This run uses the IHP SG13G2 PDK with a modified .lib file. The gates' delay, capacitance and power values were changed, so the results differ from those of the original IHP SG13G2. The other PDK files (.lef, .gds, wire RC) are unchanged.

[src/rtl/adc_row_readout.sv]
// Serial-ADC row readout: each enabled row_select rising edge runs SAMPLES_PER_ROW conversions into a FWFT FIFO.
// Latency: a word lands in the FIFO CONV_CYCLES + 2*SCLK_DIV*ADC_BITS + 1 cycles after its conversion starts.
// Backpressure: none toward the ADC; a result is dropped and the sticky overflow flag is set when the FIFO is full at push time.
module adc_row_readout #(
    parameter int ADC_BITS        = 12,
    parameter int SAMPLES_PER_ROW = 4,
    parameter int SCLK_DIV        = 2,
    parameter int CONV_CYCLES     = 20,
    parameter int FIFO_DEPTH      = 16
) (
    input  logic                          clk,
    input  logic                          reset,
    input  logic                          row_select,
    input  logic                          enable,
    output logic                          adc_cs_n,
    output logic                          adc_sclk,
    input  logic                          adc_sdo,
    input  logic                          rd_en,
    output logic [15:0]                   rd_data,
    output logic                          empty,
    output logic                          full,
    output logic [$clog2(FIFO_DEPTH):0]   count,
    output logic                          overflow,
    output logic                          busy
);

    localparam int AW = $clog2(FIFO_DEPTH);
    localparam int CW = 16;
    localparam int HW = 5;

    typedef enum logic [2:0] {
        IDLE  = 3'd0,
        CONV  = 3'd1,
        SHIFT = 3'd2,
        PUSH  = 3'd3,
        GAP   = 3'd4
    } state_t;

    state_t                state_q;
    logic                  row_prev_q;
    logic                  start;
    logic [CW-1:0]         cnt_q;
    logic [HW-1:0]         half_q;
    logic [3:0]            idx_q;
    logic [ADC_BITS-1:0]   sreg_q;
    logic                  cs_n_q;
    logic                  sclk_q;
    logic                  busy_q;

    logic [15:0]           mem_q [FIFO_DEPTH];
    logic [AW-1:0]         wr_ptr_q;
    logic [AW-1:0]         rd_ptr_q;
    logic [AW:0]           count_q;
    logic                  ovf_q;
    logic                  push_req;
    logic                  pop;
    logic                  full_w;
    logic                  do_push;
    logic [15:0]           wr_word;

    // Rising-edge detect on row_select; edges seen while disabled never start a burst.
    always_ff @(posedge clk) begin
        if (reset) row_prev_q <= 1'b0;
        else       row_prev_q <= row_select;
    end

    assign start = row_select & ~row_prev_q & enable;

    // Conversion sequencer: cs/sclk/busy are registered alongside the state so outputs are glitch-free.
    always_ff @(posedge clk) begin
        if (reset) begin
            state_q <= IDLE;
            cnt_q   <= '0;
            half_q  <= '0;
            idx_q   <= '0;
            sreg_q  <= '0;
            cs_n_q  <= 1'b1;
            sclk_q  <= 1'b1;
            busy_q  <= 1'b0;
        end else begin
            case (state_q)
                IDLE: begin
                    if (start) begin
                        idx_q   <= '0;
                        cnt_q   <= '0;
                        cs_n_q  <= 1'b0;
                        busy_q  <= 1'b1;
                        state_q <= CONV;
                    end
                end
                CONV: begin
                    if (cnt_q == CW'(CONV_CYCLES - 1)) begin
                        cnt_q   <= '0;
                        half_q  <= '0;
                        sclk_q  <= 1'b0;
                        state_q <= SHIFT;
                    end else begin
                        cnt_q <= cnt_q + CW'(1);
                    end
                end
                SHIFT: begin
                    if (cnt_q == CW'(SCLK_DIV - 1)) begin
                        cnt_q <= '0;
                        // The last half-period is the high phase after the final rising edge, so sclk exits high.
                        if (half_q == HW'(2 * ADC_BITS - 1)) begin
                            cs_n_q  <= 1'b1;
                            state_q <= PUSH;
                        end else begin
                            half_q <= half_q + HW'(1);
                            sclk_q <= ~sclk_q;
                            if (!sclk_q) sreg_q <= {sreg_q[ADC_BITS-2:0], adc_sdo};
                        end
                    end else begin
                        cnt_q <= cnt_q + CW'(1);
                    end
                end
                PUSH: begin
                    if (idx_q == 4'(SAMPLES_PER_ROW - 1)) begin
                        busy_q  <= 1'b0;
                        state_q <= IDLE;
                    end else begin
                        idx_q   <= idx_q + 4'd1;
                        cnt_q   <= '0;
                        state_q <= GAP;
                    end
                end
                GAP: begin
                    if (cnt_q == CW'(1)) begin
                        cnt_q   <= '0;
                        cs_n_q  <= 1'b0;
                        state_q <= CONV;
                    end else begin
                        cnt_q <= cnt_q + CW'(1);
                    end
                end
                default: begin
                    state_q <= IDLE;
                    cs_n_q  <= 1'b1;
                    sclk_q  <= 1'b1;
                    busy_q  <= 1'b0;
                end
            endcase
        end
    end

    assign push_req = (state_q == PUSH);
    assign pop      = rd_en && (count_q != '0);
    assign full_w   = (count_q == (AW+1)'(FIFO_DEPTH));
    // A pop in the same cycle frees the slot, so a full FIFO still accepts the word.
    assign do_push  = push_req && (!full_w || pop);
    assign wr_word  = {idx_q, 12'(sreg_q)};

    // FIFO storage; contents need no reset because rd_data is masked while empty.
    always_ff @(posedge clk) begin
        if (do_push) mem_q[wr_ptr_q] <= wr_word;
    end

    // FIFO pointers, occupancy and sticky overflow.
    always_ff @(posedge clk) begin
        if (reset) begin
            wr_ptr_q <= '0;
            rd_ptr_q <= '0;
            count_q  <= '0;
            ovf_q    <= 1'b0;
        end else begin
            if (do_push) wr_ptr_q <= wr_ptr_q + AW'(1);
            if (pop)     rd_ptr_q <= rd_ptr_q + AW'(1);
            case ({do_push, pop})
                2'b10:   count_q <= count_q + (AW+1)'(1);
                2'b01:   count_q <= count_q - (AW+1)'(1);
                default: count_q <= count_q;
            endcase
            if (push_req && full_w && !pop) ovf_q <= 1'b1;
        end
    end

    assign adc_cs_n = cs_n_q;
    assign adc_sclk = sclk_q;
    assign busy     = busy_q;
    assign empty    = (count_q == '0);
    assign full     = full_w;
    assign count    = count_q;
    assign overflow = ovf_q;
    assign rd_data  = empty ? 16'h0000 : mem_q[rd_ptr_q];

endmodule
[config.mk]
export PLATFORM = ihp-sg13g2
export DESIGN_NAME = adc_row_readout
export DESIGN_NICKNAME = d
export VERILOG_FILES = /design/src/rtl/adc_row_readout.sv
export SDC_FILE = /design/constraint.sdc
export NUM_CORES = 1
export LEC_CHECK = 0
export BUFFER_PORTS_ARGS = -buffer_cell sg13g2_buf_2
export CAP_MARGIN = 5
export CORE_ASPECT_RATIO = 0.75
export CORE_UTILIZATION = 55
export DETAILED_ROUTE_END_ITERATION = 6
export GPL_TIMING_DRIVEN = 0
export HOLD_SLACK_MARGIN = 0.03
export LIB_FILES = /design/modified/sg13g2_stdcell_typ_1p20V_25C.lib
export PLACE_DENSITY = 0.78
export SYNTH_ARGS = -nofsm -noshare
export SYNTH_HDL_FRONTEND = slang
export SYNTH_SLANG_ARGS = --single-unit
[constraint.sdc]
create_clock -name clk -period 2.1 [get_ports clk]
set_input_delay 0.315 -clock clk [delete_from_list [all_inputs] [get_ports clk]]
set_output_delay 0.315 -clock clk [all_outputs]
set_load 0.05 [all_outputs]
[ihp-sg13g2_excerpts/config.mk]
# From ihp-sg13g2/config.mk (excerpt)
# A value set with ?= is a default, which the design's own settings replace.
export DONT_USE_CELLS += \
sg13g2_lgcp_1 \
sg13g2_sighold \
sg13g2_slgcp_1 \
sg13g2_dfrbp_2
export IO_PLACER_V ?= Metal2
export IO_PLACER_H ?= Metal3
export CORE_MARGIN ?= 17.5
export PLACE_DENSITY ?= 0.65
export MIN_ROUTING_LAYER    ?= Metal2
export MAX_ROUTING_LAYER    ?= Metal5
[ihp-sg13g2_excerpts/tech.lef]
# From ihp-sg13g2/lef/sg13g2_tech.lef (excerpt)
LAYER Metal1
  TYPE ROUTING ;
  DIRECTION HORIZONTAL ;
  PITCH 0.42 ;
  WIDTH 0.16 ;
END Metal1
LAYER Metal2
  TYPE ROUTING ;
  DIRECTION VERTICAL ;
  PITCH 0.48 ;
  WIDTH 0.20 ;
END Metal2
LAYER Metal3
  TYPE ROUTING ;
  DIRECTION HORIZONTAL ;
  PITCH 0.42 ;
  WIDTH 0.20 ;
END Metal3
LAYER Metal4
  TYPE ROUTING ;
  DIRECTION VERTICAL ;
  PITCH 0.48 ;
  WIDTH 0.20 ;
END Metal4
LAYER Metal5
  TYPE ROUTING ;
  DIRECTION HORIZONTAL ;
  PITCH 0.42 ;
  WIDTH 0.20 ;
END Metal5
# From ihp-sg13g2/lef/sg13g2_stdcell.lef (excerpt)
SITE CoreSite
  CLASS CORE ;
  SIZE 0.48 BY 3.78 ;
END CoreSite
[ihp-sg13g2_excerpts/setRC.tcl]
# From ihp-sg13g2/setRC.tcl (excerpt)
# Resistance in kohm and capacitance in pF, per um of wire. Final timing uses extracted values instead.
set_layer_rc -layer Metal2 -resistance 2.53519E-03 -capacitance 1.69121E-04
set_layer_rc -layer Metal3 -resistance 1.54329E-03 -capacitance 1.82832E-04
set_layer_rc -layer Metal4 -resistance 6.31424E-04 -capacitance 1.66454E-04
set_layer_rc -layer Metal5 -resistance 6.84051E-04 -capacitance 8.57431E-05
set_wire_rc -signal -resistance 2.07259E-03 -capacitance 1.73072E-04
set_wire_rc -clock -resistance 2.48603E-03 -capacitance 1.44812E-04
[ihp-sg13g2_excerpts/modified/cells.lib]
/* modified .lib: these are not the original PDK's values */
/* An excerpt, not the whole library; the values are the modified ones that the flow read. It holds,
   for a selection of cell families, the type with the most instances after synthesis of run 1. It
   also covers part of the worst setup path after synthesis of run 1. Some of that path's arcs have
   their delay table, with only the index points near the path's slews and loads. Where several
   tables fit an arc's edges, the slowest sets its delay; tables that set no delay on this path are
   left out. Further tables are examples, with their first few index points only. Everything else is
   left out. */
/* /design/modified/sg13g2_stdcell_typ_1p20V_25C.lib (modified) */
library (sg13g2_stdcell_typ_1p20V_25C) {
  delay_model : table_lookup;
  capacitive_load_unit (1,pf);
  leakage_power_unit : "1pW";
  time_unit : "1ns";
  voltage_unit : "1V";
  nom_voltage : 1.2;
  power_lut_template (POWER_7x7ds1) {
    variable_1 : input_transition_time;
    variable_2 : total_output_net_capacitance;
  }
  lu_table_template (TIMING_DELAY_7x7ds1) {
    variable_1 : input_net_transition;
    variable_2 : total_output_net_capacitance;
  }
  power_lut_template (passive_POWER_7x1ds1) {
    variable_1 : input_transition_time;
  }
  cell (sg13g2_a21oi_1) {
    area : 9.072;
    cell_leakage_power : 49.2251;
    pin (Y) {
      direction : "output";
      function : "!((A1*A2)+B1)";
      timing () {
        related_pin : "B1";
        timing_sense : negative_unate;
        timing_type : combinational;
        when : "(A1 * !A2)";
        cell_fall (TIMING_DELAY_7x7ds1) {
          index_1 ("0.0186, 0.0966");
          index_2 ("0.001, 0.0234");
          values ( \
            "0.0220385, 0.0736096", \
            "0.043608, 0.119318" \
          );
        }
      }
    }
    pin (A1) {
      direction : "input";
      capacitance : 0.00346601;
    }
    pin (A2) {
      direction : "input";
      capacitance : 0.00350691;
    }
    pin (B1) {
      direction : "input";
      capacitance : 0.00331003;
    }
  }
  cell (sg13g2_and2_1) {
    area : 9.072;
    cell_leakage_power : 108.712;
    pin (X) {
      direction : "output";
      function : "(A*B)";
      timing () {
        related_pin : "A";
        timing_sense : positive_unate;
        timing_type : combinational;
        cell_rise (TIMING_DELAY_7x7ds1) {
          index_1 ("0.0186, 0.0966");
          index_2 ("0.001, 0.0234, 0.039");
          values ( \
            "0.108065, 0.220184, 0.29142", \
            "0.160534, 0.274239, 0.345351" \
          );
        }
      }
    }
    pin (A) {
      direction : "input";
      capacitance : 0.0029748;
    }
    pin (B) {
      direction : "input";
      capacitance : 0.00296726;
    }
  }
  cell (sg13g2_buf_1) {
    area : 7.2576;
    cell_leakage_power : 54.0553;
    pin (X) {
      direction : "output";
      function : "A";
      timing () {
        related_pin : "A";
        timing_sense : positive_unate;
        timing_type : combinational;
        cell_rise (TIMING_DELAY_7x7ds1) {
          index_1 ("0.174, 0.3294");
          index_2 ("0.039, 0.0648, 0.108");
          values ( \
            "0.282933, 0.377888, 0.536517", \
            "0.324966, 0.419492, 0.577934" \
          );
        }
      }
      internal_power () {
        related_pin : "A";
        rise_power (POWER_7x7ds1) {
          index_1 ("0.0186, 0.0966, 0.174");
          index_2 ("0.001, 0.0234");
          values ( \
            "0.00617157, 0.00661437", \
            "0.00587849, 0.00624144", \
            "0.00591952, 0.00618578" \
          );
        }
      }
    }
    pin (A) {
      direction : "input";
      capacitance : 0.00271607;
    }
  }
  cell (sg13g2_dfrbpq_1) {
    area : 48.9888;
    cell_leakage_power : 290.994;
    pin (Q) {
      direction : "output";
      function : "IQ";
      timing () {
        related_pin : "CLK";
        timing_sense : non_unate;
        timing_type : rising_edge;
        cell_rise (TIMING_DELAY_7x7ds1) {
          index_1 ("0.0186, 0.0966, 0.174");
          index_2 ("0.001, 0.0234, 0.039");
          values ( \
            "0.2204, 0.312394, 0.37347", \
            "0.273375, 0.36618, 0.427419", \
            "0.309568, 0.402202, 0.463426" \
          );
        }
      }
    }
    pin (CLK) {
      direction : "input";
      capacitance : 0.00337901;
      internal_power () {
        rise_power (passive_POWER_7x1ds1) {
          index_1 ("0.0186, 0.0966");
          values ( \
            "0.00950025, 0.00916803" \
          );
        }
      }
    }
    pin (D) {
      direction : "input";
      capacitance : 0.00173194;
    }
    pin (RESET_B) {
      direction : "input";
      capacitance : 0.00620573;
    }
    ff (IQ,IQN) {
      clear : "RESET_B'";
      clocked_on : "CLK";
      next_state : "D";
    }
  }
  cell (sg13g2_inv_1) {
    area : 5.4432;
    cell_leakage_power : 33.3917;
    pin (Y) {
      direction : "output";
      function : "!(A)";
      timing () {
        related_pin : "A";
        timing_sense : negative_unate;
        timing_type : combinational;
        cell_rise (TIMING_DELAY_7x7ds1) {
          index_1 ("0.0186, 0.0966");
          index_2 ("0.001, 0.0234");
          values ( \
            "0.0263228, 0.108668", \
            "0.0509868, 0.163045" \
          );
        }
      }
    }
    pin (A) {
      direction : "input";
      capacitance : 0.00338359;
    }
  }
  cell (sg13g2_mux2_1) {
    area : 18.144;
    cell_leakage_power : 120.706;
    pin (X) {
      direction : "output";
      function : "(!S*A0)+(S*A1)";
      internal_power () {
        related_pin : "S";
        rise_power (POWER_7x7ds1) {
          index_1 ("0.0186, 0.0966, 0.174");
          index_2 ("0.001, 0.0234, 0.039");
          values ( \
            "0.00789679, 0.00822791, 0.00825184", \
            "0.00781732, 0.00813166, 0.00818246", \
            "0.00779018, 0.00804292, 0.00809651" \
          );
        }
      }
    }
    pin (A0) {
      direction : "input";
      capacitance : 0.00367033;
    }
    pin (A1) {
      direction : "input";
      capacitance : 0.00380769;
    }
    pin (S) {
      direction : "input";
      capacitance : 0.00666641;
    }
  }
  cell (sg13g2_mux4_1) {
    area : 38.1024;
    pin (X) {
      direction : "output";
      function : "(A0*(!S0*!S1))+(A1*(S0*!S1))+(A2*(!S0*S1))+(A3*(S0*S1))";
      timing () {
        related_pin : "S1";
        timing_sense : positive_unate;
        timing_type : combinational;
        when : "(!A1 * A3 * S0)";
        cell_rise (TIMING_DELAY_7x7ds1) {
          index_1 ("0.3294, 0.6408, 1.263");
          index_2 ("0.001, 0.0234");
          values ( \
            "0.220294, 0.342853", \
            "0.276772, 0.410939", \
            "0.351539, 0.507449" \
          );
        }
      }
    }
    pin (A0) {
      direction : "input";
      capacitance : 0.00367277;
    }
    pin (A1) {
      direction : "input";
      capacitance : 0.00364286;
    }
    pin (A2) {
      direction : "input";
      capacitance : 0.00367099;
    }
    pin (A3) {
      direction : "input";
      capacitance : 0.00375251;
    }
    pin (S0) {
      direction : "input";
      capacitance : 0.0108884;
    }
    pin (S1) {
      direction : "input";
      capacitance : 0.00662383;
    }
  }
  cell (sg13g2_nand2_1) {
    area : 7.2576;
    cell_leakage_power : 35.7481;
    pin (Y) {
      direction : "output";
      function : "!(A*B)";
      timing () {
        related_pin : "A";
        timing_sense : negative_unate;
        timing_type : combinational;
        cell_rise (TIMING_DELAY_7x7ds1) {
          index_1 ("0.0186, 0.0966");
          index_2 ("0.001, 0.0234");
          values ( \
            "0.034077, 0.13029", \
            "0.0655584, 0.194269" \
          );
        }
      }
    }
    pin (A) {
      direction : "input";
      capacitance : 0.00317452;
    }
    pin (B) {
      direction : "input";
      capacitance : 0.00327593;
    }
  }
  cell (sg13g2_nor2_1) {
    area : 7.2576;
    cell_leakage_power : 35.6571;
    pin (Y) {
      direction : "output";
      function : "!(A+B)";
    }
    pin (A) {
      direction : "input";
      capacitance : 0.00364882;
    }
    pin (B) {
      direction : "input";
      capacitance : 0.00350287;
    }
  }
  cell (sg13g2_nor2b_1) {
    area : 9.072;
    pin (Y) {
      direction : "output";
      function : "!(A+!B_N)";
      timing () {
        related_pin : "B_N";
        timing_sense : positive_unate;
        timing_type : combinational;
        cell_rise (TIMING_DELAY_7x7ds1) {
          index_1 ("0.0186, 0.0966, 0.174");
          index_2 ("0.001, 0.0234, 0.039");
          values ( \
            "0.0675772, 0.191007, 0.275414", \
            "0.0991033, 0.222766, 0.307433", \
            "0.11937, 0.243202, 0.327838" \
          );
        }
      }
    }
    pin (A) {
      direction : "input";
      capacitance : 0.00350818;
    }
    pin (B_N) {
      direction : "input";
      capacitance : 0.00271912;
    }
  }
  cell (sg13g2_o21ai_1) {
    area : 9.072;
    cell_leakage_power : 106.378;
    pin (Y) {
      direction : "output";
      function : "!((A1+A2)*B1)";
      timing () {
        related_pin : "A1";
        timing_sense : negative_unate;
        timing_type : combinational;
        cell_rise (TIMING_DELAY_7x7ds1) {
          index_1 ("0.0186, 0.0966, 0.174");
          index_2 ("0.001, 0.0234");
          values ( \
            "0.0675099, 0.225863", \
            "0.0963018, 0.258592", \
            "0.115023, 0.286603" \
          );
        }
      }
    }
    pin (A1) {
      direction : "input";
      capacitance : 0.003911;
    }
    pin (A2) {
      direction : "input";
      capacitance : 0.0038751;
    }
    pin (B1) {
      direction : "input";
      capacitance : 0.00372317;
    }
  }
  cell (sg13g2_or2_1) {
    area : 9.072;
    cell_leakage_power : 50.5538;
    pin (X) {
      direction : "output";
      function : "(A+B)";
      timing () {
        related_pin : "A";
        timing_sense : positive_unate;
        timing_type : combinational;
        cell_rise (TIMING_DELAY_7x7ds1) {
          index_1 ("0.0186, 0.0966, 0.174");
          index_2 ("0.001, 0.0234, 0.039");
          values ( \
            "0.0535484, 0.116224, 0.157485", \
            "0.0888539, 0.152027, 0.193338", \
            "0.111622, 0.175621, 0.216894" \
          );
        }
      }
    }
    pin (A) {
      direction : "input";
      capacitance : 0.00286375;
    }
    pin (B) {
      direction : "input";
      capacitance : 0.00266466;
    }
  }
  cell (sg13g2_tiehi) {
    area : 7.2576;
    cell_leakage_power : 44.7109;
    pin (L_HI) {
      direction : "output";
      function : "1";
    }
  }
  cell (sg13g2_xor2_1) {
    area : 14.5152;
    cell_leakage_power : 75.775;
    pin (X) {
      direction : "output";
      function : "(A^B)";
      timing () {
        related_pin : "A";
        timing_sense : non_unate;
        timing_type : combinational;
        cell_rise (TIMING_DELAY_7x7ds1) {
          index_1 ("0.0186, 0.0966, 0.174");
          index_2 ("0.001, 0.0234");
          values ( \
            "0.0951364, 0.308881", \
            "0.14149, 0.362503", \
            "0.169857, 0.407641" \
          );
        }
      }
    }
    pin (A) {
      direction : "input";
      capacitance : 0.00735395;
    }
    pin (B) {
      direction : "input";
      capacitance : 0.00657358;
    }
  }
}
# results with the modified .lib
Word level (Yosys, flattened, before mapping)
Memory sizes are Yosys's and may differ from the RTL's. A register that Yosys moved wholly into a read port is not among the register bits.
Index checks and enable logic that the tools add are counted.
W data, S select, Z words.

word-level totals
  bits in registers = 58
  RAM bits = 256
  output and inout bits = 27
  logic and storage cells = 111
  memories kept = 1

memory list
  memory  depth  width  read ports  clocked after Yosys merged registers in  wr ports  line  RTL
  mem_q   16     16     1           1                                        1         50    logic [15:0] mem_q [FIFO_DEPTH];

operators by class
  add/sub/neg operators = 7
  equal/unequal tests = 19
  mux-type cells = 37
  bitwise gates (word level) = 8
  reduce and logical (&&, ||, !) cells = 26

operators by type and width
  operator                 count
  $mux W16                 5
  $pmux W16 S4             1
  $pmux W5 S2              2
  $mux W3                  6
  $add A16 B1 Y16 const B  1
  $eq A16 B1 Y1 const B    1
  $eq A16 B5 Y1 const B    1
  $mux W4                  4
  $mux W5                  3
  $pmux W3 S5              1
  $ne A2 B2 Y1 const B     7
  $add A4 B1 Y4 const B    3
  $reduce_and A4 Y1        3
  $mux W1                  11
  $add A5 B1 Y5 const B    2
  $eq A5 B5 Y1 const B     2
  $reduce_and A5 Y1        2
  $reduce_and A3 Y1        3
  $pmux W4 S2              1
  $eq A3 B2 Y1 const B     2
  $not A1 Y1               6
  $pmux W1 S3              2
  $reduce_bool A2 Y1       3
  $reduce_or A3 Y1         2
  17 further kinds         23

Depth between registers and ports, before layout
Gate-level depths: netlist of run 1.

  word-level depth = 6
  depth in mapped cells = 10
  gate-level depth less buffers = 6

Least setup slack after synthesis of run 1
OpenSTA, ideal clock, no wires.

  kind = register to output
  start = register with a tool-made name
  end = output port rd_data[7]
  arrival = 2.046 ns
  path slack = -0.261 ns
  cell stages (with the launch flop) = 8
  buffers on the path = 3
  cell sequence = dfrbpq_1 buf_4 buf_2 buf_1 mux4_1 nor2b_1 a21oi_1 a221oi_1

RTL lines
  what       line  RTL
  to (decl)  19    output logic [15:0] rd_data,

Cells and area after synthesis of run 1, for the excerpt's cell types
instances and area
  cell                           count  area of all instances (sq um)
  dfrbpq_1                       318    15,578.4
  mux2_1                         260    4,717.4
  mux4_1                         76     2,895.8
  buf_1                          62     450.0
  nand2_1                        50     362.9
  nor2_1                         45     326.6
  a21oi_1                        35     317.5
  and2_1                         25     226.8
  xor2_1                         17     246.8
  nor2b_1                        17     154.2
  o21ai_1                        15     136.1
  inv_1                          11     59.9
  or2_1                          6      54.4
  tiehi                          1      7.3
  types not in the excerpt (25)  165    2,313.3
  total                          1,103  27,847.3

Worst setup path after synthesis of run 1, arc by arc
OpenSTA, ideal clock, no wires.

launch
  kind = register to output
  clock arrival at the launching flip-flop = 0.0000 ns

arcs
  cell      pins    transitions  input transition (ns)  output load (pF)  cell delay (ns)
  dfrbpq_1  CLK->Q  rise->rise   0.0000                 0.0046            0.2226
  buf_4     A->X    rise->rise   0.0438                 0.0809            0.1979
  buf_2     A->X    rise->rise   0.1256                 0.0819            0.2950
  buf_1     A->X    rise->rise   0.2313                 0.0670            0.4012
  mux4_1    S1->X   rise->rise   0.3696                 0.0028            0.2373
  nor2b_1   B_N->Y  rise->rise   0.0695                 0.0034            0.1014
  a21oi_1   B1->Y   rise->fall   0.0701                 0.0034            0.0434
  a221oi_1  B1->Y   fall->rise   0.0761                 0.0500            0.5476

end of the path
  arrival = 2.0465 ns
  required time = 1.7850 ns
  path slack = -0.2615 ns

# results with the modified .lib
==> results of run 1 <==
[timing repair]
item,4_1_cts,5_1_grt
hold endpoints to repair,1,0
setup buffers,72,78
gates cloned,0,0
endpoints found under the setup margin,312,265
hold buffers,1,0
pin swaps,26,35
resized for setup,241,158
[synthesized netlist by cell type, drive strengths merged]
cell type,instances
nor2b,19
a21oi,36
and4,2
xor2,17
nor3,8
or3,5
a221oi,8
dfrbpq,318
mux4,76
or2,6
inv,11
nand2b,9
nand4,9
a22oi,2
nand2,53
nor2,46
and3,6
tiehi,1
nor4,9
a21o,4
or4,5
and2,27
o21ai,15
mux2,260
xnor2,7
nand3,24
nand3b,6
buf,114
[through the flow]
step,power (mW),std cells
6_report,14.2,1712
5_1_grt,14.4,1712
4_1_cts,13.9,1645
3_5_place_dp,8.23,1532
3_3_place_gp,8.16,1450
2_1_floorplan,7.90,1420
[cells by family (layout without fill, tap and decap cells)]
group / after synthesis / after routing
flops: 318 / 318
mux: 336 / 336
compound gates: 65 / 65
other cells: 1 / 318
buf+inv: 125 / 417
xor+xnor: 24 / 24
simple gates: 234 / 234
[power breakdown]
group | switching (mW) | internal [mW] | total [mW]
clock network | 2.06 | 3.31 | 5.37
logic | 0.806 | 0.872 | 1.68
registers | 0.0344 | 7.08 | 7.12
[state kept, by name, summed over array words and instances, names as in the netlist, named ones only]
| register | cells |
|---|---|
| mem_q | 256 |
| cnt_q | 16 |
| sreg_q | 12 |
| count | 5 |
| half_q | 5 |
| idx_q | 4 |
| rd_ptr_q | 4 |
| wr_ptr_q | 4 |
| state_q | 3 |
| adc_cs_n | 1 |
| adc_sclk | 1 |
| busy | 1 |
| overflow | 1 |
| row_prev_q | 1 |
[layout make-up]
type / instances / area (um2)
Sequential cell: 318 / 15600
Fill cell: 1762 / 12600
Multi-Input combinational cell: 659 / 10900
Timing Repair Buffer: 253 / 4480
Tie cell: 318 / 2310
Clock buffer: 49 / 2030
Buffer: 103 / 1950
Inverter: 11 / 70.8
Clock inverter: 1 / 7.26
[critical path, delay by kind of cell (launching register included)]
family | cells | cell delay, ns
muxes | 2 | 0.76
DFF | 1 | 0.33
and+or+nand+nor | 1 | 0.24
buffers and inverters | 4 | 0.59
[per-layer routing]
layer	vias to the layer above	wire (um)
Metal1	5203	-
Metal2	5347	34400
Metal3	382	29200
Metal4	10	2610
Metal5	-	149
[worst max-delay path by stage]
stage / to / slack [ns] / depth (start not counted) / from
after global placement: rd_data[14] / -0.61 / 7 / count[0]
final: rd_data[15] / -0.62 / 7 / flip-flop
after global routing: rd_data[15] / -0.71 / 7 / flip-flop
after CTS: rd_data[13] / -0.53 / 8 / flip-flop
after floorplan: mem_q[7][14] / 0.02 / 10 / count[0]
after detailed placement: rd_data[8] / -1.62 / 11 / flip-flop
==> impl_metrics.json, run 1 <==
{
  "status": "finished, violations left",
  "violations": "negative setup slack",
  "first_iter_violations": 868,
  "htree_levels": 3,
  "grt_pass1_wl_mm": 86.9,
  "reg2reg_from": "count[3]",
  "place.gp.congestion": 0.447,
  "drv_fanout": 0,
  "wl_mm": 66.3,
  "final_core_util": 0.747,
  "cts_tree": "built",
  "firstDrtPassIters": 4,
  "preCtsSetupSlack_ns": -1.62,
  "grt-ovfl-total": 0,
  "fin_crit_ns": 2.72,
  "arrival_ns": 2.41,
  "layout_setup_ws_ns": -0.623,
  "maxCapViolCount": 0,
  "finClkSkew_ns": 0.0111,
  "antenna_found_initial": 0,
  "leakage_nw": 762,
  "slew_viol_final": 0,
  "synth-simple-area-share": 0.0762,
  "setup_viol": 283,
  "worstHoldPathCells": 3,
  "well_tap_count": 0,
  "required_ns": 1.78,
  "regToRegSetupSlack_ns": -0.31,
  "avgSynthCellArea_um2": 25.2,
  "maxSlewHeadroom": 0.819,
  "grt_pass1_vias": 10762,
  "hold_class": "in2reg",
  "clkTransAtPathRegs_ns": 0.04,
  "rsz0062_at_grt": "true",
  "initial_core_util": 0.557,
  "yosysTopAreaCellShare": 0.559,
  "hp-start": "adc_sdo",
  "tns_ns": -49.15,
  "fp.dieW_um": 295,
  "drt-wirelength-per-cell_um": 38.7,
  "antenna_cells": 0,
  "rows": 51,
  "final_antenna_net_count": 0,
  "num_vias": 10942,
  "yosysSeqAreaShare": 0.559,
  "finalInstanceArea_um2": 37400,
  "timing.critical_path.cells": "buf_16, buf_2, buf_8, mux4_1, mux4_1, and2_1, buf_8",
  "worstPathMaxFanout": 6,
  "grt_util_metal3": 0.195,
  "muxShareOfSynthArea": 0.273,
  "ir_drop_mv": 4.77,
  "globalRoutemetal2Util": 0.269,
  "p_per_area_nw_per_um2": 379,
  "yosysWarningCount": 1,
  "dpl.hpwl_mm": 40.7,
  "hold_ws_ns": 0.0994,
  "insertion_delay_ns": 0.47,
  "synth.area.top_cells": "dfrbpq_1 56%, mux2_1 17%, mux4_1 10%",
  "grt_max_degree": 9,
  "worst_r2r_endpoint": "mem_q[14][7]",
  "drive_above_1_share": 0.194,
  "cp-start-kind": "flip-flop",
  "cts_sinks": 318,
  "die_area_um2": 67800,
  "die_h_um": 230,
  "synth.distinct_cells": 39,
  "layout_commonest_cell": "tiehi",
  "placed_cell_area_um2": 31100,
  "use_metal4": 0.00153,
  "worstMarginPinSlew_ns": 0.454,
  "final_cell_mix": "318 x tiehi, 299 x dfrbpq_1, 260 x mux2_1",
  "synth_xor_area_frac": 0.0125,
  "critical_path.max_stage_delay_ns": 0.38,
  "io_pins": 33,
  "route.detailed.drc": 0,
  "routed_via_density": 6.39,
  "cts_buffers": 49,
  "syn-cell-area_um2": 27800,
  "cp_slowest_cell": "mux4_1",
  "synth_comb_area_leader": "multiplexers",
  "r2r_cells": 13,
  "post-route-period-util": 1.30,
  "holdPathEnd": "sreg_q[0]",
  "synthesis.instances": 1103,
  "syn_to_final_growth_pct": 34.1,
  "core_um2": 50000,
  "synth_compound_area_frac": 0.0236,
  "fmax_mhz": 367,
  "synth_area_leader_cell": "dfrbpq_1",
  "hold_viol": 0,
  "cts_root_buf": "buf_8",
  "grt_most_used_layer": "Metal2",
  "nets": 1719,
  "io_buffers": 30,
  "path_class": "reg2out",
  "synth_seq_cells": 318,
  "clockBufferDepth": 3,
  "grt.total_usage": 0.115,
  "cp-end-kind": "output port"
}
No activity file was read; power rests on OpenSTA's default activity.
==> run 2: changes to the inputs <==
--- a/config.mk
+++ b/config.mk
@@ -8,12 +8,13 @@
 export BUFFER_PORTS_ARGS = -buffer_cell sg13g2_buf_2
 export CAP_MARGIN = 5
 export CORE_ASPECT_RATIO = 0.75
-export CORE_UTILIZATION = 55
+export CORE_UTILIZATION = 45
 export DETAILED_ROUTE_END_ITERATION = 6
 export GPL_TIMING_DRIVEN = 0
 export HOLD_SLACK_MARGIN = 0.03
 export LIB_FILES = /design/modified/sg13g2_stdcell_typ_1p20V_25C.lib
-export PLACE_DENSITY = 0.78
+export PLACE_DENSITY = 0.65
+export SKIP_LAST_GASP = 1
 export SYNTH_ARGS = -nofsm -noshare
 export SYNTH_HDL_FRONTEND = slang
 export SYNTH_SLANG_ARGS = --single-unit
# results with the modified .lib
==> run 2 against run 1 <==
Net effect: the run still ends with negative setup slack unresolved; clock power increased by 7.1%; global-route usage decreased by 1.7 points; via count decreased by 7.3%; utilization decreased by 13 points; clock-buffer cell count unchanged; register-to-register slack improved by 0.13 ns; clock skew decreased by 0.0039 ns; combinational power decreased by 7%; critical path depth unchanged; first-iteration DRC count decreased by 40%; critical path type unchanged; largest cell class unchanged; largest power group unchanged; highest routed layer unchanged.
==> impl_metrics.json, run 2 (same netlist as run 1, synthesis figures left out) <==
{
  "status": "finished, violations left",
  "violations": "negative setup slack",
  "place.gp.congestion": 0.442,
  "largest_reg_flops": 256,
  "cts_hold_buf": 0,
  "preCtsSetupSlack_ns": -1.85,
  "rsz0062_at_grt": "true",
  "nets": 1706,
  "clockBufferDepth": 3,
  "hold_viol": 0,
  "grt_pass1_vias": 10536,
  "antenna_cells": 0,
  "die_area_um2": 80700,
  "grt_max_degree": 9,
  "first_iter_violations": 520,
  "cts_buffers": 49,
  "insertion_delay_ns": 0.40,
  "antenna_found_initial": 0,
  "finClkSkew_ns": 0.00719,
  "leakage_nw": 1260,
  "total_power_mw": 14.4,
  "top_regs": "mem_q: 256 flops, cnt_q: 16 flops, sreg_q: 12 flops",
  "nFillCells": 2771,
  "htree_levels": 3,
  "drive_above_1_share": 0.185,
  "num_vias": 10147,
  "required_ns": 1.78,
  "slew_viol_final": 0,
  "fin_crit_ns": 2.51,
  "io_pins": 33,
  "cts_root_buf": "buf_16",
  "cp-end-kind": "output port",
  "clkTransAtPathRegs_ns": 0.03,
  "p_per_area_nw_per_um2": 388,
  "grt.total_usage": 0.0976,
  "well_tap_count": 0,
  "syn_to_final_growth_pct": 33.7,
  "post-route-period-util": 1.20,
  "firstDrtPassIters": 4,
  "top_register": "mem_q",
  "routed_via_density": 5.97,
  "path_class": "reg2out",
  "worstMarginPinSlew_ns": 0.464,
  "fp.dieW_um": 322,
  "drt-wirelength-per-cell_um": 36.1,
  "multi_input_area_um2": 10900,
  "cp-start-kind": "flip-flop",
  "tns_ns": -19.93,
  "wl_mm": 61.4,
  "seq_area_um2": 15600,
  "arrival_ns": 2.20,
  "cts_sinks": 318,
  "hold_class": "in2reg",
  "grt-ovfl-total": 0,
  "rows": 56,
  "setup_viol": 185,
  "final_antenna_net_count": 0,
  "route.detailed.drc": 0,
  "layout_setup_ws_ns": -0.410,
  "die_h_um": 250,
  "maxSlewHeadroom": 0.815,
  "dpl.hpwl_mm": 41.7,
  "fmax_mhz": 398,
  "final_cell_mix": "318 x tiehi, 301 x dfrbpq_1, 260 x mux2_1",
  "grt_pass1_wl_mm": 86.5,
  "drv_fanout": 0,
  "cts_tree": "built",
  "core_um2": 60700,
  "initial_core_util": 0.459,
  "maxCapViolCount": 0,
  "ir_drop_mv": 8.89,
  "io_buffers": 30,
  "worstPathMaxFanout": 6,
  "layout_commonest_cell": "tiehi"
}
## run 2: stage by stage
step	std cells	instance area [um2]	hold WS (ns)	utilization
2_1_floorplan	1420	30200	0.381	-
3_3_place_gp	1450	30500	0.375	0.502
3_5_place_dp	1532	31100	0.383	0.512
4_1_cts	1643	35600	0.0550	0.587
5_1_grt	1699	37200	0.0443	0.614
6_report	1699	37200	0.108	0.614
## run 2: power by group
| part | switching [mW] | internal [mW] |
|---|---|---|
| clock | 2.09 | 3.66 |
| sequential | 0.0356 | 7.09 |
| combinational | 0.750 | 0.807 |
## run 2: what timing repair did
| item | 4_1_cts | 5_1_grt |
|---|---|---|
| pin swaps | 24 | 38 |
| gates resized for setup | 246 | 119 |
| setup endpoints to repair | 313 | 283 |
| setup buffers | 72 | 68 |
## run 2: area by class of cell
cell class                 instances  area share
multi-input combinational        659       0.293
buffer                           102      0.0495
timing repair buffer             241       0.115
inverter                          11     0.00171
tie                              318      0.0620
clock buffer                      49      0.0597
clock inverter                     1    0.000195
sequential                       318       0.419
## run 2: final timing paths
check	start	end	slack, ns	cells after the start
setup / recovery	flip-flop	rd_data[5]	-0.41	7
hold / removal	row_select	row_prev_q	0.11	2
setup reg to reg	count[1]	mem_q[9][11]	-0.18	12
hold reg to reg	overflow	overflow	0.39	2
## run 2: critical path: stages (launching register included)
cell      delay (ns)
dfrbpq_2        0.30
buf_16          0.15
buf_16          0.11
buf_1           0.15
mux4_1          0.38
mux4_1          0.37
and2_1          0.18
buf_4           0.15
## run 2: layer usage
| layer | global-route usage | vias to the layer above | wire length (um) |
|---|---|---|---|
| Metal1 | - | 5194 | - |
| Metal2 | 0.216 | 4791 | 30500 |
| Metal3 | 0.177 | 160 | 30000 |
| Metal4 | 0.000107 | 2 | 857 |
| Metal5 | 0 | - | 5 |
==> run 3: changes to the inputs <==
--- a/config.mk
+++ b/config.mk
@@ -5,6 +5,7 @@
 export SDC_FILE = /design/constraint.sdc
 export NUM_CORES = 1
 export LEC_CHECK = 0
+export ABC_AREA = 1
 export BUFFER_PORTS_ARGS = -buffer_cell sg13g2_buf_2
 export CAP_MARGIN = 5
 export CORE_ASPECT_RATIO = 0.75
@@ -14,6 +15,7 @@
 export HOLD_SLACK_MARGIN = 0.03
 export LIB_FILES = /design/modified/sg13g2_stdcell_typ_1p20V_25C.lib
 export PLACE_DENSITY = 0.65
+export RECOVER_POWER = 100
 export SKIP_LAST_GASP = 1
 export SYNTH_ARGS = -nofsm -noshare
 export SYNTH_HDL_FRONTEND = slang
# results with the modified .lib
==> run 3 against run 2 <==
Net effect: the flow still finishes with violations (negative setup slack); critical path depth rose by 4; hold slack improved by 0.035 ns; die area rose by 1.5%; setup slack improved by 0.041 ns; sequential power rose by 2%; total power rose by 22%; critical endpoint is now rd_data[14]; largest power group unchanged.
==> impl_metrics.json, run 3 <==
{
  "cts_root_buf": "buf_16",
  "cts_buffers": 49,
  "worstPathMaxFanout": 8,
  "total_power_mw": 17.6,
  "critPathBufInv": 5,
  "drive_above_1_share": 0.172,
  "layout_setup_ws_ns": -0.370,
  "ir_drop_mv": 10.1,
  "nets": 2426,
  "violations": "negative setup slack",
  "cp-start-kind": "flip-flop",
  "maxCapViolCount": 0,
  "fmax_mhz": 405,
  "initial_core_util": 0.454,
  "yosysTopAreaCellShare": 0.550,
  "p_per_area_nw_per_um2": 479,
  "preCtsSetupSlack_ns": -1.15,
  "status": "finished, violations left",
  "grt-ovfl-total": 0,
  "critical_path.max_stage_delay_ns": 0.39,
  "slew_viol_final": 0,
  "grt_pass1_wl_mm": 113,
  "synth.area.top_cells": "dfrbpq_1 55%, a21oi_1 13%, nor2_1 10%",
  "arrival_ns": 2.15,
  "dp_cells": 2305,
  "crit_top_cell": "buf_8",
  "drv_fanout": 0,
  "firstDrtPassIters": 7,
  "grt.total_usage": 0.123,
  "top_regs": "mem_q: 256 flops, cnt_q: 16 flops, sreg_q: 12 flops",
  "drt-wirelength-per-cell_um": 32.7,
  "required_ns": 1.78,
  "insertion_delay_ns": 0.40,
  "first_iter_violations": 1027,
  "cp_slowest_cell": "dfrbpq_2",
  "place.gp.congestion": 0.605,
  "cts_sinks": 318,
  "layout_commonest_cell": "nor2_1",
  "avgSynthCellArea_um2": 15.5,
  "yosysSeqAreaShare": 0.550,
  "clockBufferDepth": 3,
  "maxSlewHeadroom": 0.790,
  "synth_most_common_cell": "nor2_1",
  "final_antenna_net_count": 0,
  "synth_area_leader_cell": "dfrbpq_1",
  "leakage_nw": 1290,
  "final_core_util": 0.589,
  "path_class": "reg2out",
  "top_register": "mem_q",
  "synth_commonest_cells": "403 x nor2_1, 392 x a21oi_1, 318 x dfrbpq_1, 159 x inv_1, 111 x o21ai_1",
  "finClkSkew_ns": 0.00941,
  "syn-cell-area_um2": 28300,
  "final_cell_mix": "378 x nor2_1, 371 x a21oi_1, 318 x tiehi",
  "cts_tree": "built",
  "post-route-period-util": 1.18,
  "wl_mm": 79.1,
  "die_area_um2": 81900,
  "cts_hold_buf": 0,
  "hold_viol": 0,
  "timing.critical_path.cells": "buf_8, buf_16, buf_2, buf_8, a21oi_1, o21ai_1, a21oi_2, nor3_2, nor2_1, nor2_1, buf_8",
  "io_buffers": 31,
  "antenna_cells": 0,
  "fin_cells": 2419,
  "fp.dieW_um": 325,
  "num_vias": 14615,
  "synth.distinct_cells": 29,
  "core_um2": 62400,
  "antenna_found_initial": 0,
  "syn_to_final_growth_pct": 29.6,
  "dpl.hpwl_mm": 61.1,
  "rsz0062_at_grt": "true",
  "setup_viol": 220,
  "well_tap_count": 0,
  "grt_pass1_vias": 14583,
  "worstMarginPinSlew_ns": 0.527,
  "hold_class": "in2reg",
  "synth_seq_cells": 318,
  "io_pins": 33,
  "clkTransAtPathRegs_ns": 0.03,
  "hold_ws_ns": 0.143,
  "routed_via_density": 6.04,
  "cp-end-kind": "output port",
  "route.detailed.drc": 0,
  "synthesis.instances": 1832,
  "yosysWarningCount": 1,
  "largest_reg_flops": 256,
  "die_h_um": 252,
  "htree_levels": 3,
  "rows": 57,
  "cp_top_family": "buffers and inverters",
  "fin_crit_ns": 2.47,
  "grt_max_degree": 9,
  "synthFlopType": "dfrbpq_1"
}
==> run 3: changes by cell type after synthesis, sizes merged, moves of 96 or more <==
cell | before | now
inv | 11 | 171
mux2 | 260 | 0
nor2 | 46 | 424
a21oi | 36 | 393
nor3 | 8 | 107
o21ai | 15 | 111
==> run 3: layout make-up <==
cell class / count / area [um2]
fill: 3330 / 25600
sequential: 318 / 15600
multi-input combinational: 1206 / 10900
timing repair buffer: 224 / 3010
tie: 318 / 2310
clock buffer: 49 / 2220
buffer: 132 / 1660
inverter: 171 / 1020
clock inverter: 1 / 7.26
==> run 3: cell families after synthesis <==
kind of cell | share of synthesized area
simple gates | 0.183
compound gates | 0.186
flops | 0.550
buf+inv | 0.0799
xor+xnor | 0.00102
other cells | 0.000256
==> run 3: path summary, 6_finish.rpt <==
kind | startpoint | end | slack [ns] | cells after the start
setup / recovery | flip-flop | rd_data[14] | -0.37 | 11
hold reg to reg | half_q[2] | half_q[2] | 0.39 | 2
setup reg to reg | count[3] | mem_q[14][13] | -0.29 | 12
hold / removal | adc_sdo | sreg_q[0] | 0.14 | 3
==> run 3: worst register-to-register path, delay by kind of cell (launching register included) <==
kind / cells / stage delay [ns]
AOI/OAI and AO/OA: 1 / 0.08
DFF: 1 / 0.30
buffers and inverters: 3 / 0.59
and+or+nand+nor: 8 / 1.24
==> run 3: metrics by stage <==
stage	cell area, um2	setup TNS [ns]
after floorplan	30600	0
after detailed placement	31800	-51.67
after global routing	36700	-69.12
after CTS	35900	-5.90
after global placement	30900	-10.36
final	36700	-21.53
==> run 3: routing by layer <==
layer   track usage  up-vias  wire length, um
Metal3        0.225      574            39600
Metal4      0.00958       46             4170
Metal1            -     7164                -
Metal2        0.255     6831            34400
Metal5      0.00486        -              910
==> run 3: report_power, final <==
group	total, mW	internal [mW]	switching [mW]
sequential	7.23	7.12	0.109
clock	5.75	3.66	2.09
combinational	4.63	1.73	2.90
total	17.6	12.5	5.10
==> run 3: repair_timing <==
action	in CTS	in global routing
gates resized for setup	301	115
setup buffers	20	48
endpoints found under the setup margin	264	257
pin swaps	48	62
